**config.mk**
```make
export PLATFORM = asap7
export DESIGN_NAME = fetch_unit_flat
export DESIGN_NICKNAME = d
export VERILOG_FILES = /design/src/rtl/fetch_unit_if.sv /design/src/rtl/fetch_unit.sv /design/src/flat_wrapper.sv
export SDC_FILE = /design/constraint.sdc
export NUM_CORES = 1
export LEC_CHECK = 0
export ABC_AREA = 1
export BUFFER_PORTS_ARGS = -buffer_cell BUFx4_ASAP7_75t_R
export CAP_MARGIN = 10
export CORE_AREA = 3 3 18.3 18.5
export CORNER = TC
export DETAILED_ROUTE_END_ITERATION = 16
export DIE_AREA = 0 0 21.3 21.5
export HOLD_SLACK_MARGIN = 12.0
export PLACE_DENSITY = 0.65
export SYNTH_ARGS = -nofsm -noshare
export SYNTH_HDL_FRONTEND = slang
export SYNTH_SLANG_ARGS = --single-unit
```
**constraint.sdc**
```tcl
# times in ps, capacitances in fF
create_clock -name clk -period 969 [get_ports clk]
set_clock_uncertainty 20 [all_clocks]
set_input_delay 48.45 -clock clk [delete_from_list [all_inputs] [get_ports clk]]
set_output_delay 48.45 -clock clk [all_outputs]
set_load 5 [all_outputs]
```
**src/rtl/fetch_unit_if.sv**
```systemverilog
// Fetch unit bus bundle: redirect input, instruction memory read port and
// the instruction stream towards the decoder.
// master = fetch unit side, slave = environment (memory/consumer/PC) side.
interface fetch_unit_if;
   logic [15:0] pc_in;
   logic        pc_wr;
   logic        mem_req;
   logic [15:0] mem_addr;
   logic        mem_ack;
   logic [15:0] mem_rdata;
   logic [15:0] instr;
   logic [15:0] instr_pc;
   logic        instr_valid;
   logic        instr_ready;

   modport master (
      input  pc_in, pc_wr, mem_ack, mem_rdata, instr_ready,
      output mem_req, mem_addr, instr, instr_pc, instr_valid
   );

   modport slave (
      output pc_in, pc_wr, mem_ack, mem_rdata, instr_ready,
      input  mem_req, mem_addr, instr, instr_pc, instr_valid
   );
endinterface

```
**src/rtl/fetch_unit.sv**
```systemverilog
// Instruction fetch unit: issues one read at a time to instruction memory,
// buffers up to two {pc, instr} entries and hands them to the consumer.
// A redirect (pc_wr) flushes the buffer and restarts fetching at pc_in; a
// read already in flight is drained and its data dropped.
// Optional feature macro: FETCH_STALL_CNT_EN adds a 16-bit saturating
// stall_cnt output (cycles where the consumer is ready but nothing is valid).
module fetch_unit (
   input  logic         clk,
   input  logic         rst_n,
`ifdef FETCH_STALL_CNT_EN
   output logic [15:0]  stall_cnt,
`endif
   fetch_unit_if.master bus
);

   typedef enum logic [1:0] {
      S_REQ   = 2'd0,
      S_FULL  = 2'd1,
      S_DRAIN = 2'd2
   } state_e;

   state_e      state_q, state_d;
   logic [15:0] fetch_addr_q, fetch_addr_d;
   logic [1:0]  count_q, count_d;
   logic [15:0] pc0_q, pc0_d, ins0_q, ins0_d;
   logic [15:0] pc1_q, pc1_d, ins1_q, ins1_d;
   logic        valid_q, valid_d;
   logic        mem_req_q, mem_req_d;
   logic [15:0] mem_addr_q, mem_addr_d;

   logic        ack_s;
   logic        pop_s;
   logic        push_s;

   // An ack only counts while our own request is up; stray acks after reset are dropped.
   assign ack_s  = bus.mem_ack & mem_req_q;
   assign pop_s  = valid_q & bus.instr_ready;
   assign push_s = (state_q == S_REQ) & ack_s & ~bus.pc_wr;

   assign bus.mem_req     = mem_req_q;
   assign bus.mem_addr    = mem_addr_q;
   assign bus.instr       = ins0_q;
   assign bus.instr_pc    = pc0_q;
   assign bus.instr_valid = valid_q;

   // Two-entry FIFO update: entry 0 is always the head; redirect flushes.
   always_comb begin
      count_d = count_q;
      pc0_d   = pc0_q;
      ins0_d  = ins0_q;
      pc1_d   = pc1_q;
      ins1_d  = ins1_q;
      if (bus.pc_wr) begin
         count_d = 2'd0;
      end else if (push_s && pop_s) begin
         if (count_q == 2'd1) begin
            pc0_d  = mem_addr_q;
            ins0_d = bus.mem_rdata;
         end else begin
            pc0_d  = pc1_q;
            ins0_d = ins1_q;
            pc1_d  = mem_addr_q;
            ins1_d = bus.mem_rdata;
         end
      end else if (push_s) begin
         if (count_q == 2'd0) begin
            pc0_d  = mem_addr_q;
            ins0_d = bus.mem_rdata;
         end else begin
            pc1_d  = mem_addr_q;
            ins1_d = bus.mem_rdata;
         end
         count_d = count_q + 2'd1;
      end else if (pop_s) begin
         pc0_d   = pc1_q;
         ins0_d  = ins1_q;
         count_d = count_q - 2'd1;
      end else begin
         count_d = count_q;
      end
      valid_d = (count_d != 2'd0);
   end

   // Fetch FSM next state, fetch address and registered memory request outputs.
   always_comb begin
      state_d      = state_q;
      fetch_addr_d = fetch_addr_q;
      case (state_q)
         S_REQ: begin
            if (bus.pc_wr) begin
               fetch_addr_d = bus.pc_in;
               if (ack_s) begin
                  state_d = S_REQ;
               end else begin
                  state_d = S_DRAIN;
               end
            end else if (ack_s) begin
               fetch_addr_d = fetch_addr_q + 16'd1;
               if (count_d == 2'd2) begin
                  state_d = S_FULL;
               end else begin
                  state_d = S_REQ;
               end
            end else begin
               state_d = S_REQ;
            end
         end
         S_FULL: begin
            if (bus.pc_wr) begin
               fetch_addr_d = bus.pc_in;
               state_d      = S_REQ;
            end else if (pop_s) begin
               state_d = S_REQ;
            end else begin
               state_d = S_FULL;
            end
         end
         S_DRAIN: begin
            if (bus.pc_wr) begin
               fetch_addr_d = bus.pc_in;
            end else begin
               fetch_addr_d = fetch_addr_q;
            end
            if (ack_s) begin
               state_d = S_REQ;
            end else begin
               state_d = S_DRAIN;
            end
         end
         default: begin
            state_d      = S_REQ;
            fetch_addr_d = fetch_addr_q;
         end
      endcase
      mem_req_d = (state_d != S_FULL);
      // While draining the stale read its address must stay on the bus.
      if (state_d == S_DRAIN) begin
         mem_addr_d = mem_addr_q;
      end else begin
         mem_addr_d = fetch_addr_d;
      end
   end

   // State, FIFO and output registers.
   always_ff @(posedge clk or negedge rst_n) begin
      if (!rst_n) begin
         state_q      <= S_REQ;
         fetch_addr_q <= 16'h0000;
         count_q      <= 2'd0;
         pc0_q        <= 16'h0000;
         ins0_q       <= 16'h0000;
         pc1_q        <= 16'h0000;
         ins1_q       <= 16'h0000;
         valid_q      <= 1'b0;
         mem_req_q    <= 1'b0;
         mem_addr_q   <= 16'h0000;
      end else begin
         state_q      <= state_d;
         fetch_addr_q <= fetch_addr_d;
         count_q      <= count_d;
         pc0_q        <= pc0_d;
         ins0_q       <= ins0_d;
         pc1_q        <= pc1_d;
         ins1_q       <= ins1_d;
         valid_q      <= valid_d;
         mem_req_q    <= mem_req_d;
         mem_addr_q   <= mem_addr_d;
      end
   end

`ifdef FETCH_STALL_CNT_EN
   logic [15:0] stall_cnt_q, stall_cnt_d;

   assign stall_cnt = stall_cnt_q;

   // Saturating count of cycles where the consumer waits on an empty buffer.
   always_comb begin
      if (bus.instr_ready && !valid_q && (stall_cnt_q != 16'hFFFF)) begin
         stall_cnt_d = stall_cnt_q + 16'd1;
      end else begin
         stall_cnt_d = stall_cnt_q;
      end
   end

   // Stall counter register.
   always_ff @(posedge clk or negedge rst_n) begin
      if (!rst_n) begin
         stall_cnt_q <= 16'h0000;
      end else begin
         stall_cnt_q <= stall_cnt_d;
      end
   end
`else
   // Stall counter not built in this configuration.
`endif

endmodule

```
**src/flat_wrapper.sv**
```systemverilog
// flat-port wrapper written by rule: the top's interface ports become plain ports
module fetch_unit_flat 
  (clk, rst_n, bus_pc_in, bus_pc_wr, bus_mem_ack, bus_mem_rdata, bus_instr_ready, bus_mem_req, bus_mem_addr, bus_instr, bus_instr_pc, bus_instr_valid);
  fetch_unit_if bus_i ();
  input  logic clk;
  input  logic rst_n;
  input wire logic [$bits(bus_i.pc_in)-1:0] bus_pc_in;
  input wire logic [$bits(bus_i.pc_wr)-1:0] bus_pc_wr;
  input wire logic [$bits(bus_i.mem_ack)-1:0] bus_mem_ack;
  input wire logic [$bits(bus_i.mem_rdata)-1:0] bus_mem_rdata;
  input wire logic [$bits(bus_i.instr_ready)-1:0] bus_instr_ready;
  output wire logic [$bits(bus_i.mem_req)-1:0] bus_mem_req;
  output wire logic [$bits(bus_i.mem_addr)-1:0] bus_mem_addr;
  output wire logic [$bits(bus_i.instr)-1:0] bus_instr;
  output wire logic [$bits(bus_i.instr_pc)-1:0] bus_instr_pc;
  output wire logic [$bits(bus_i.instr_valid)-1:0] bus_instr_valid;
  assign bus_i.pc_in = bus_pc_in;
  assign bus_i.pc_wr = bus_pc_wr;
  assign bus_i.mem_ack = bus_mem_ack;
  assign bus_i.mem_rdata = bus_mem_rdata;
  assign bus_i.instr_ready = bus_instr_ready;
  assign bus_mem_req = bus_i.mem_req;
  assign bus_mem_addr = bus_i.mem_addr;
  assign bus_instr = bus_i.instr;
  assign bus_instr_pc = bus_i.instr_pc;
  assign bus_instr_valid = bus_i.instr_valid;
  fetch_unit u_core (.clk(clk), .rst_n(rst_n), .bus(bus_i));
endmodule
```
## Word level (Yosys, flattened, before mapping)

Cells that the tools add are included.

- Register bits after elaboration: 102
- Bits of input ports: 37
- Output and inout port bits: 50
- Word-level logic and storage cells: 69

- Add/subtract/negate cells: 3
- Equality and inequality tests: 9
- Muxes and demuxes: 33
- Bitwise gates (word level): 5
- Reduce and logical (&&, ||, !) cells: 9

Operator list:

| cell | count |
|---|---|
| $mux 16 | 21 |
| $pmux 16 s2 | 1 |
| $add 16x1->16 const B | 1 |
| $mux 2 | 7 |
| $eq 2x2->1 const B | 3 |
| $pmux 2 s3 | 1 |
| $and 1x1->1 | 4 |
| $eq 2x1->1 const B | 2 |
| $logic_not 2->1 | 2 |
| $ne 2x1->1 const B | 2 |
| $reduce_and 4->1 | 1 |
| $reduce_bool 2->1 | 2 |
| $mux 1 | 3 |
| $ne 3x3->1 const B | 1 |
| $reduce_and 3->1 | 1 |
| $reduce_bool 3->1 | 1 |
| $add 2x1->2 const B | 1 |
| $ne 2x2->1 const B | 1 |
| $reduce_or 2->1 | 1 |
| $sub 2x1->2 const B | 1 |
| $logic_and 1x1->1 | 1 |
| $not 1->1 | 1 |

## Depth between registers and ports, before layout

Gate-level depths: netlist (run 1).

- Depth after elaboration: 12
- Mapped depth: 12
- Gate-level depth less buffers: 12

## Worst setup path before layout (run 1)

Ideal clock, no wire load.

- Kind: flip-flop to flip-flop
- Start point: register u_core.state_q[0]
- End point: register u_core.pc0_q[10], in the netlist u_core.bus.instr_pc[10]
- Library setup time: 26.9 ps
- Data arrival time: 302.5 ps
- Required time: 922.1 ps
- Slack: 619.6 ps
- Cell stages (with the launch flop): 11
- Path buffers: 1
- Clock period less this slack: 349.4 ps
- Cells stage by stage: DFFASRHQNx1 > NAND2x2 > INVx6 > NAND2x2 > NOR2x2 > INVx4 > NOR2x2 > BUFx3 > AO21x1 > AO21x1 > OAI21x1

- Longest elaborated chain between the ends: 6
- Elaborated cells on any way between the ends: 9
- Those cells by class: eq/ne (1); mux (2); bitwise (2); reduce/logical (4)

Ends and longest elaborated chain:

| what | RTL line | text |
|---|---|---|
| from (decl) | fetch_unit.sv:22 | `state_e state_q, state_d;` |
| from (signal assigned) | fetch_unit.sv:158 | `state_q <= state_d;` |
| $logic_not 2->1 * | fetch_unit.sv:38 | `assign push_s = (state_q == S_REQ) & ack_s & ~bus.pc_wr;` |
| $and 1x1->1 * (2 in a row) | fetch_unit.sv:38 |  |
| $logic_and 1x1->1 | fetch_unit.sv:55 | `end else if (push_s && pop_s) begin` |
| $ne 3x3->1 (no source line) / $reduce_bool 3->1 (equally long branches) | n/a |  |
| $reduce_and 3->1 (no source line) | n/a |  |
| to (signal assigned) | fetch_unit.sv:161 | `pc0_q <= pc0_d;` |
| to (decl) | fetch_unit.sv:25 | `logic [15:0] pc0_q, pc0_d, ins0_q, ins0_d;` |

Mark *: on every way between the ends. The rest lies on a longest branch, timed or not.
A chain may end at the register's enable or synchronous reset.

## Worst setup path after layout (run 1)

- Start point: register u_core.state_q[1]
- End point: register u_core.pc0_q[15], in the netlist u_core.bus.instr_pc[15]

The elaborated chain is that of the path after synthesis.

==> results of run 1 <==
area by class of cell:
cell class	instances	area (sq um)
tap	112	3.27
fill	1227	131
tie	102	4.46
clock inverter	3	0.277
sequential	102	38.7
multi-input combinational	329	34.0
inverter	101	4.64
clock buffer	13	1.68
timing repair buffer	139	12.7
kinds of logic after synthesis:
group	share of synthesized area, %
other	0.0547
AO/OA/AOI/OAI	24.4
flip-flops	48.4
buffers and inverters	9.03
XOR/XNOR	1.40
AND/OR/NAND/NOR	16.8
tightest hold or removal path, cell delays in order:
cell and delay, ps:
BUFx2 15, BUFx4 24, BUFx2 21, NOR2x2 10
OAI22x1 7
cells in the mapped netlist, drive strengths merged:
master,instances,area [sq um]
OA22,1,0.146
OR2,1,0.0875
XNOR2,3,0.481
AO21,69,6.04
AOI22,1,0.146
AND2,24,2.10
OAI22,17,2.48
BUF,26,2.58
OR4,1,0.102
OA211,1,0.117
NOR3,2,0.321
OAI21,25,2.92
NOR2,43,4.64
AND3,6,0.525
INV,101,4.64
XOR2,4,0.642
OA21,40,4.08
OR3,5,0.437
AND4,1,0.102
NAND3,1,0.160
AO32,9,1.05
AOI21,18,2.10
NAND2,55,4.93
TIEHI,1,0.0437
AOI221,2,0.408
DFFASRHQN,102,38.7
layer usage:
| layer | GRT usage (%) | vias up |
|---|---|---|
| M7 | 0 | - |
| M4 | 1.90 | 59 |
| M5 | 2.05 | 0 |
| M1 | - | 2143 |
| M3 | 8.39 | 246 |
| M6 | 0 | 0 |
| M2 | 10.8 | 3007 |
repair_timing:
action,in CTS,in global routing
hold buffers,50,0
endpoints found under the hold margin,96,0
setup endpoints to repair,0,0
resized for setup,0,0
where the power goes:
group | total, uW | switching [uW] | leakage (uW) | internal [uW]
clock | 76.1 | 42.1 | 0.00250 | 34.0
sequential | 223 | 37.0 | 0.0184 | 186
combinational | 233 | 122 | 0.0452 | 111
metrics by stage:
stage | setup WS [ps] | utilization, % | total power, uW | hold WS, ps
floorplan | 620 | - | 393 | 7.29
global placement | 483 | 40.9 | 459 | 36.6
detailed placement | 478 | 40.9 | 460 | 36.8
CTS | 475 | 43.3 | 537 | 15.6
global route | 439 | 43.3 | 554 | 14.2
finish | 460 | 43.3 | 532 | 18.8
sequential cells by signal (all words and copies together), names as in the netlist:
signal / flops
u_core.bus.instr_valid: 1
u_core.count_q: 2
u_core.bus.mem_addr: 16
u_core.bus.mem_req: 1
u_core.pc1_q: 16
u_core.bus.instr: 16
u_core.bus.instr_pc: 16
u_core.ins1_q: 16
u_core.fetch_addr_q: 16
u_core.state_q: 2
how the worst max path moves through the flow:
stage	end	slack, ps	cells after the start	start
6_report	u_core.bus.instr_pc[15]$_DFFE_PN0P_	460	10	u_core.state_q[1]$_DFF_PN0_
5_1_grt	u_core.bus.instr_pc[15]$_DFFE_PN0P_	439	10	u_core.state_q[1]$_DFF_PN0_
4_1_cts	u_core.bus.instr_pc[15]$_DFFE_PN0P_	475	10	u_core.state_q[1]$_DFF_PN0_
3_5_place_dp	u_core.bus.instr_pc[1]$_DFFE_PN0P_	478	10	u_core.state_q[1]$_DFF_PN0_
3_3_place_gp	u_core.bus.instr_pc[15]$_DFFE_PN0P_	483	10	u_core.state_q[1]$_DFF_PN0_
2_1_floorplan	u_core.bus.instr_pc[10]$_DFFE_PN0P_	620	10	u_core.state_q[0]$_DFF_PN0_
cells in the final DEF, fill, tap and decap left out, types with 15 or more instances in the layout:
cell type,synthesis,routed
NAND2x1,53,53
NOR2x1,28,28
AOI21x1,18,18
AO21x1,69,69
INVx1,95,95
TIEHIx1,1,102
BUFx2,19,50
DFFASRHQNx1,102,102
OAI21x1,25,25
NOR2x2,15,15
AND2x2,24,24
OAI22x1,17,17
OA21x2,40,40
BUFx4,0,95
==> results.sh, run 1 <==
export IMPL_run_status="complete, no violations"
export IMPL_io_buffers=86
export IMPL_start_util_pct=34.7
export IMPL_worstRegToRegCells=10
export IMPL_period_minus_slack_ps=509
export IMPL_slew_headroom_pct=28.1
export IMPL_clkSinkCount=102
export IMPL_critPathCaptureType="flip-flop"
export IMPL_dp_hpwl_um=1300
export IMPL_die_y_um=21.5
export IMPL_fin_setup_tns_ps=0
export IMPL_fin_nets=821
export IMPL_m4WireLength_um=176
export IMPL_path_delay_family="buffers and inverters"
export IMPL_grt_first_pass_wirelength_um=2760
export IMPL_post_route_drc_count=0
export IMPL_syn_instance_count=559
export IMPL_dp_cells=835
export IMPL_post_cts_setup_buffers=0
export IMPL_postPlaceCellArea_sq_um=94.1
export IMPL_topRoutingLayerUsed="M5"
export IMPL_m2_length_um=697
export IMPL_path_cells="NAND2x2 -> INVx6 -> NAND2x2 -> OA21x2 -> NOR2x2 -> BUFx3 -> INVx2 -> AO21x1 -> AO21x1 -> OAI21x1"
export IMPL_ir_drop_mv=1.52
export IMPL_fin_cells=901
export IMPL_ys_ff_latch=102
export IMPL_synth_seq_area_share_pct=48.4
export IMPL_wl_per_cell_um=1.94
export IMPL_cts_tree="done"
export IMPL_clock_latency_ps=67
export IMPL_cap_viol_max_count=0
export IMPL_cp_max_fo=33
export IMPL_areaGrowthSynthToFinish_pct=24.7
export IMPL_r2r_end="u_core.bus.instr_pc[15]$_DFFE_PN0P_"
export IMPL_setup_viol=0
export IMPL_hold_viol_final=0
export IMPL_fmax_mhz=1960
export IMPL_slowest_delay_ps=91
export IMPL_yosys_warnings=1
export IMPL_gp_congestion=0.519
export IMPL_p_leak_uw=0.0661
export IMPL_r2r_slack_ps=460
export IMPL_synth_area_sq_um=79.9
export IMPL_grt_pass1_vias=5152
export IMPL_hold_path_endpoint="u_core.bus.instr[7]$_DFFE_PN0P_"
export IMPL_final_max_slew_viol_count=0
export IMPL_crit_path_start_kind="flip-flop"
export IMPL_path_buf_inv=3
export IMPL_grt_usage_pct=4.71
export IMPL_worstSetupPathType="flip-flop to flip-flop"
export IMPL_ant_nets=0
export IMPL_whs_path_depth=5
export IMPL_synth_avg_cell_area_sq_um=0.143
export IMPL_htreeDepth=3
export IMPL_antenna_cells=0
export IMPL_r2r_start="u_core.state_q[1]$_DFF_PN0_"
export IMPL_clock_path_buffers=2
export IMPL_grt_max_degree=65
export IMPL_powerDensity_mw_per_mm2=5330
export IMPL_cts_root_buf="BUFx4"
export IMPL_dr_first_iter_drc_count=102
export IMPL_core_rowCount=56
export IMPL_min_delay_start="bus_mem_rdata[7]"
export IMPL_die_w_um=21.3
export IMPL_m3_length_um=782
export IMPL_globalRouteOverflowTotal=0
export IMPL_worst_slew_pin_slew_ps=230
export IMPL_crit_arrival_ps=535
export IMPL_crit_slowest_cell="DFFASRHQNx1"
export IMPL_core_sq_um=230
export IMPL_final_area_sq_um=99.7
export IMPL_rsz0062_at_grt="false"
export IMPL_cts_reportedPaths_clkPinSlew_ps=31
export IMPL_cts_made_buffers=9
export IMPL_wirelength_um=1750
export IMPL_drive_gt1_share_pct=31.9
export IMPL_drt_vias_per_instance=6.05
export IMPL_dieArea_sq_um=458
export IMPL_crit_required_ps=995
export IMPL_min_path_type="input port to flip-flop"
export IMPL_drt_first_pass_iters=3
export IMPL_ios=87
export IMPL_synth_cell_type_count=35
export IMPL_vias=5455
export IMPL_fin_crit_sh_pct=52.5
Note: power is estimated with default switching activity, not from simulation.
==> run 2, diff against run 1 <==
Settings changed: PLACE_DENSITY 0.65 to 0.67.
Clock period 969 ps to 430 ps, I/O delays scaled along.
==> results.sh, run 2 (synthesis results as in run 1) <==
export IMPL_run_status="complete, no violations"
export IMPL_hold_viol_final=0
export IMPL_m3_length_um=864
export IMPL_fin_nets=923
export IMPL_crit_required_ps=463
export IMPL_clock_latency_ps=70
export IMPL_ant_nets=0
export IMPL_die_w_um=21.3
export IMPL_most_common_layout_cells="BUFx2, DFFASRHQNx1, TIEHIx1"
export IMPL_htreeDepth=3
export IMPL_fin_setup_tns_ps=0
export IMPL_r2r_start="u_core.state_q[0]$_DFF_PN0_"
export IMPL_startpoint="u_core.state_q[0]$_DFF_PN0_"
export IMPL_slew_headroom_pct=52.2
export IMPL_die_y_um=21.5
export IMPL_core_sq_um=230
export IMPL_layout_commonest_cell="BUFx2"
export IMPL_clock_path_buffers=2
export IMPL_grt_usage_pct=4.98
export IMPL_grt_max_degree=60
export IMPL_wl_per_cell_um=1.86
export IMPL_cts_tree="done"
export IMPL_grt_pass1_vias=5518
export IMPL_fmax_mhz=2460
export IMPL_wirelength_um=1870
export IMPL_powerDensity_mw_per_mm2=11400
export IMPL_cts_made_buffers=9
export IMPL_worstSetupPathType="flip-flop to flip-flop"
export IMPL_pwr_share_clk_pct=13.4
export IMPL_dp_cells=840
export IMPL_setup_viol=0
export IMPL_post_route_drc_count=0
export IMPL_period_minus_slack_ps=406
export IMPL_clkSinkCount=102
export IMPL_min_delay_start="bus_pc_in[13]"
export IMPL_dieArea_sq_um=458
export IMPL_drt_vias_per_instance=5.97
export IMPL_gp_congestion=0.536
export IMPL_swShare_pct=39.3
export IMPL_core_rowCount=56
export IMPL_n_fill_cell=1166
export IMPL_rsz0062_at_grt="false"
export IMPL_cts_root_buf="BUFx4"
export IMPL_combPwrFrac_pct=46.1
export IMPL_drive_gt1_share_pct=39.7
export IMPL_globalRouteOverflowTotal=0
export IMPL_m2_length_um=713
export IMPL_dr_first_iter_drc_count=107
export IMPL_crit_path_start_kind="flip-flop"
export IMPL_ir_drop_mv=3.32
export IMPL_ios=87
export IMPL_p_switching_uw=486
export IMPL_vias=5987
export IMPL_p_leak_uw=0.0750
export IMPL_antenna_cells=0
export IMPL_power_frac_seq_pct=40.5
export IMPL_worst_slew_pin_slew_ps=153
export IMPL_critPathCaptureType="flip-flop"
export IMPL_p_int_uw=751
export IMPL_cp_max_fo=48
export IMPL_crit_arrival_ps=440
export IMPL_fin_crit_sh_pct=94.5
export IMPL_fin_cells=1003
export IMPL_grt_first_pass_wirelength_um=2940
export IMPL_min_path_type="input port to flip-flop"
export IMPL_final_max_slew_viol_count=0
export IMPL_drt_first_pass_iters=4
export IMPL_cts_reportedPaths_clkPinSlew_ps=34
export IMPL_start_util_pct=34.7
export IMPL_cap_viol_max_count=0
export IMPL_areaGrowthSynthToFinish_pct=35.3
export IMPL_m4WireLength_um=193
export IMPL_io_buffers=86
export IMPL_dp_hpwl_um=1300
-- run 2: changes by cell type in the layout (fill, tap and decap cells not counted), sizes merged --
| cell | delta |
|---|---|
| BUF | +98 |
| CKINVDC | +4 |
-- run 2: power by group through the flow --
stage | Sequential [uW] | Clock (uW) | Combinational, uW
finish | 501 | 166 | 571
global route | 509 | 178 | 601
CTS | 501 | 169 | 576
detailed placement | 510 | 0 | 529
global placement | 510 | 0 | 525
floorplan | 498 | 0 | 388
-- run 2: through the flow --
stage / total power (uW) / setup WS, ps / hold WS [ps] / util [%] / area, sq um
2_1_floorplan: 886 / 80.6 / -19.7 / - / 84.3
3_3_place_gp: 1030 / 52.9 / 33.0 / 41.1 / 94.7
3_5_place_dp: 1040 / 47.2 / 33.2 / 41.1 / 94.7
4_1_cts: 1250 / 8.87 / 12.7 / 46.9 / 108
5_1_grt: 1290 / 7.72 / 12.5 / 47.0 / 108
6_report: 1240 / 23.6 / 13.2 / 47.0 / 108
-- run 2: worst paths after layout --
path                            slack (ps)  depth (start not counted)                                   to
worst max register to register          24                         11     u_core.bus.instr[13]$_DFFE_PN0P_
max in group asynchronous              325                          6          u_core.pc1_q[5]$_DFFE_PN0P_
worst max-delay path                    24                         11     u_core.bus.instr[13]$_DFFE_PN0P_
min in group asynchronous               17                          6     u_core.fetch_addr_q[2]$_DFF_PN0_
worst min-delay path                    13                          7    u_core.fetch_addr_q[13]$_DFF_PN0_
worst min register to register          34                          1  u_core.bus.instr_pc[14]$_DFFE_PN0P_
-- run 2: metal layers --
metal	track usage (%)	share of wire, %
M4	1.82	10
M7	0	0
M5	1.91	5.0
M3	9.44	46
M6	0	0
M2	11.2	38
-- run 2: cell type report --
type / count / area [sq um] / share of cell area, %
Clock buffer: 9 / 0.919 / 0.850
Clock inverter: 7 / 1.65 / 1.52
Inverter: 101 / 4.65 / 4.30
Multi-Input combinational cell: 329 / 34.0 / 31.4
Sequential cell: 102 / 38.7 / 35.8
Tap cell: 112 / 3.27 / 3.02
Tie cell: 102 / 4.46 / 4.13
Timing Repair Buffer: 241 / 20.5 / 19.0
-- run 2: what timing repair did --
item / CTS / global route
hold buffers: 145 / 0
setup buffers: 0 / 2
endpoints found under the setup margin: 0 / 16
endpoints found under the hold margin: 129 / 0
-- run 2: worst max-delay path: stages, from the launching register on --
cell         delay [ps]
DFFASRHQNx1          80
NAND2x2              41
INVx6                20
NAND2x2              28
NOR2x2               27
INVx4                15
NOR2x2               15
INVx5                44
NOR2x2               20
BUFx2                24
OAI22x1              11
BUFx2                25
==> run 3, diff against run 2 <==
Settings changed: PLACE_DENSITY 0.67 to 0.65.
Clock period 430 ps to 390 ps, I/O delays scaled along.
==> results.sh, run 3 (synthesis results as in run 1) <==
export IMPL_ios=87
export IMPL_fin_setup_tns_ps=0
export IMPL_setup_viol=0
export IMPL_antenna_cells=0
export IMPL_grt_first_pass_wirelength_um=2880
export IMPL_cts_made_buffers=9
export IMPL_drt_first_pass_iters=4
export IMPL_worst_slew_pin_slew_ps=152
export IMPL_grt_max_degree=65
export IMPL_drt_vias_per_instance=6.01
export IMPL_dieArea_sq_um=458
export IMPL_crit_required_ps=418
export IMPL_cts_reportedPaths_clkPinSlew_ps=33
export IMPL_r2r_slack_ps=22
export IMPL_vias=5875
export IMPL_slowest_delay_ps=76
export IMPL_min_delay_start="bus_pc_in[13]"
export IMPL_path_cells="NAND2x2 -> INVx6 -> NAND2x2 -> NOR2x2 -> INVx4 -> NOR2x2 -> BUFx3 -> AO21x1 -> AO21x1 -> OAI21x1"
export IMPL_whs_path_depth=7
export IMPL_clock_latency_ps=69
export IMPL_powerDensity_mw_per_mm2=12600
export IMPL_worstSetupPathType="flip-flop to flip-flop"
export IMPL_post_route_drc_count=0
export IMPL_final_max_slew_viol_count=0
export IMPL_ant_nets=0
export IMPL_p_leak_uw=0.0728
export IMPL_fin_nets=898
export IMPL_die_y_um=21.5
export IMPL_fin_crit_sh_pct=94.4
export IMPL_cp_max_fo=12
export IMPL_critPathCaptureType="flip-flop"
export IMPL_start_util_pct=34.7
export IMPL_m3_length_um=866
export IMPL_cts_root_buf="BUFx4"
export IMPL_hold_viol_final=0
export IMPL_ir_drop_mv=3.67
export IMPL_wirelength_um=1880
export IMPL_worstRegToRegCells=10
export IMPL_crit_path_start_kind="flip-flop"
export IMPL_fin_cells=978
export IMPL_crit_slowest_cell="DFFASRHQNx1"
export IMPL_dp_hpwl_um=1320
export IMPL_m4WireLength_um=176
export IMPL_core_rowCount=56
export IMPL_m2_length_um=752
export IMPL_most_common_layout_cells="BUFx2, DFFASRHQNx1, TIEHIx1"
export IMPL_core_sq_um=230
export IMPL_dr_first_iter_drc_count=129
export IMPL_r2r_start="u_core.state_q[1]$_DFF_PN0_"
export IMPL_period_minus_slack_ps=368
export IMPL_gp_congestion=0.521
export IMPL_grt_pass1_vias=5492
export IMPL_grt_usage_pct=4.89
export IMPL_wl_per_cell_um=1.92
export IMPL_r2r_end="u_core.bus.instr_pc[11]$_DFFE_PN0P_"
export IMPL_rsz0062_at_grt="false"
export IMPL_globalRouteOverflowTotal=0
export IMPL_min_path_type="input port to flip-flop"
export IMPL_htreeDepth=3
export IMPL_die_w_um=21.3
export IMPL_hold_path_endpoint="u_core.fetch_addr_q[13]$_DFF_PN0_"
export IMPL_cap_viol_max_count=0
export IMPL_run_status="complete, no violations"
export IMPL_fmax_mhz=2720
export IMPL_clock_path_buffers=2
export IMPL_crit_arrival_ps=396
export IMPL_areaGrowthSynthToFinish_pct=32.6
export IMPL_layout_commonest_cell="BUFx2"
export IMPL_slew_headroom_pct=52.7
export IMPL_drive_gt1_share_pct=38.0
export IMPL_dp_cells=840
export IMPL_clkSinkCount=102
export IMPL_io_buffers=86
export IMPL_cts_tree="done"
## run 3: changes by cell type in the layout (fill, tap and decap cells not counted), sizes merged
cell | before | now
BUF | 250 | 224
CKINVDC | 4 | 2
INV | 104 | 107
## run 3: worst max-delay path by stage
stage                                            from                                   to  slack, ps  cells after the start
after global routing      u_core.state_q[1]$_DFF_PN0_  u_core.bus.instr_pc[11]$_DFFE_PN0P_         11                     10
after global placement    u_core.state_q[0]$_DFF_PN0_     u_core.bus.instr[15]$_DFFE_PN0P_         -2                      9
after floorplan           u_core.state_q[0]$_DFF_PN0_  u_core.bus.instr_pc[10]$_DFFE_PN0P_         41                     10
after CTS                 u_core.state_q[1]$_DFF_PN0_      u_core.bus.instr[3]$_DFFE_PN0P_          6                      9
after detailed placement  u_core.state_q[1]$_DFF_PN0_      u_core.bus.instr[4]$_DFFE_PN0P_        -10                      9
final                     u_core.state_q[1]$_DFF_PN0_  u_core.bus.instr_pc[11]$_DFFE_PN0P_         22                     10
## run 3: layout make-up
class / count / area [sq um]
Inverter: 101 / 4.69
Tie cell: 102 / 4.46
Clock buffer: 10 / 1.09
Timing Repair Buffer: 214 / 18.6
Multi-Input combinational cell: 329 / 34.0
Timing Repair inverter: 2 / 0.175
Sequential cell: 102 / 38.7
Clock inverter: 6 / 1.08
Tap cell: 112 / 3.27
Fill cell: 1202 / 124
## run 3: what timing repair did
item	4_1_cts	5_1_grt
endpoints found under the setup margin	32	16
pin swaps	0	1
hold buffers	116	0
endpoints found under the hold margin	126	0
cloned	0	2
setup buffers	0	4
## run 3: critical path: cells and delay by family, from the launching register on
kind	cells	cell delay [ps]
simple gates	4	115
flops	1	76
buf+inv	3	68
compound gates	3	61
## run 3: per-stage QoR
step	hold slack, ps	util (%)	total power, uW	setup slack [ps]	instance area, sq um
floorplan	-21.7	-	977	40.6	84.3
global placement	31.0	41.1	1140	-2.10	94.6
detailed placement	31.3	41.1	1140	-9.72	94.6
CTS	12.5	45.8	1340	5.99	106
global route	14.5	46.0	1380	11.1	106
finish	15.0	46.0	1330	22.0	106
## run 3: power breakdown
group	switching [uW]	internal [uW]	total [uW]
clock	117	61.0	178
sequential	90.9	461	552
combinational	313	289	602
total	521	811	1330
## run 3: layer usage
metal  part of all wire, %  track usage [%]  vias up
M6                       0                0        0
M5                     4.4             1.73        0
M1                       -                -     2297
M7                       0                0        -
M4                     9.4             1.72       59
M3                      46             9.20      273
M2                      40             11.3     3246
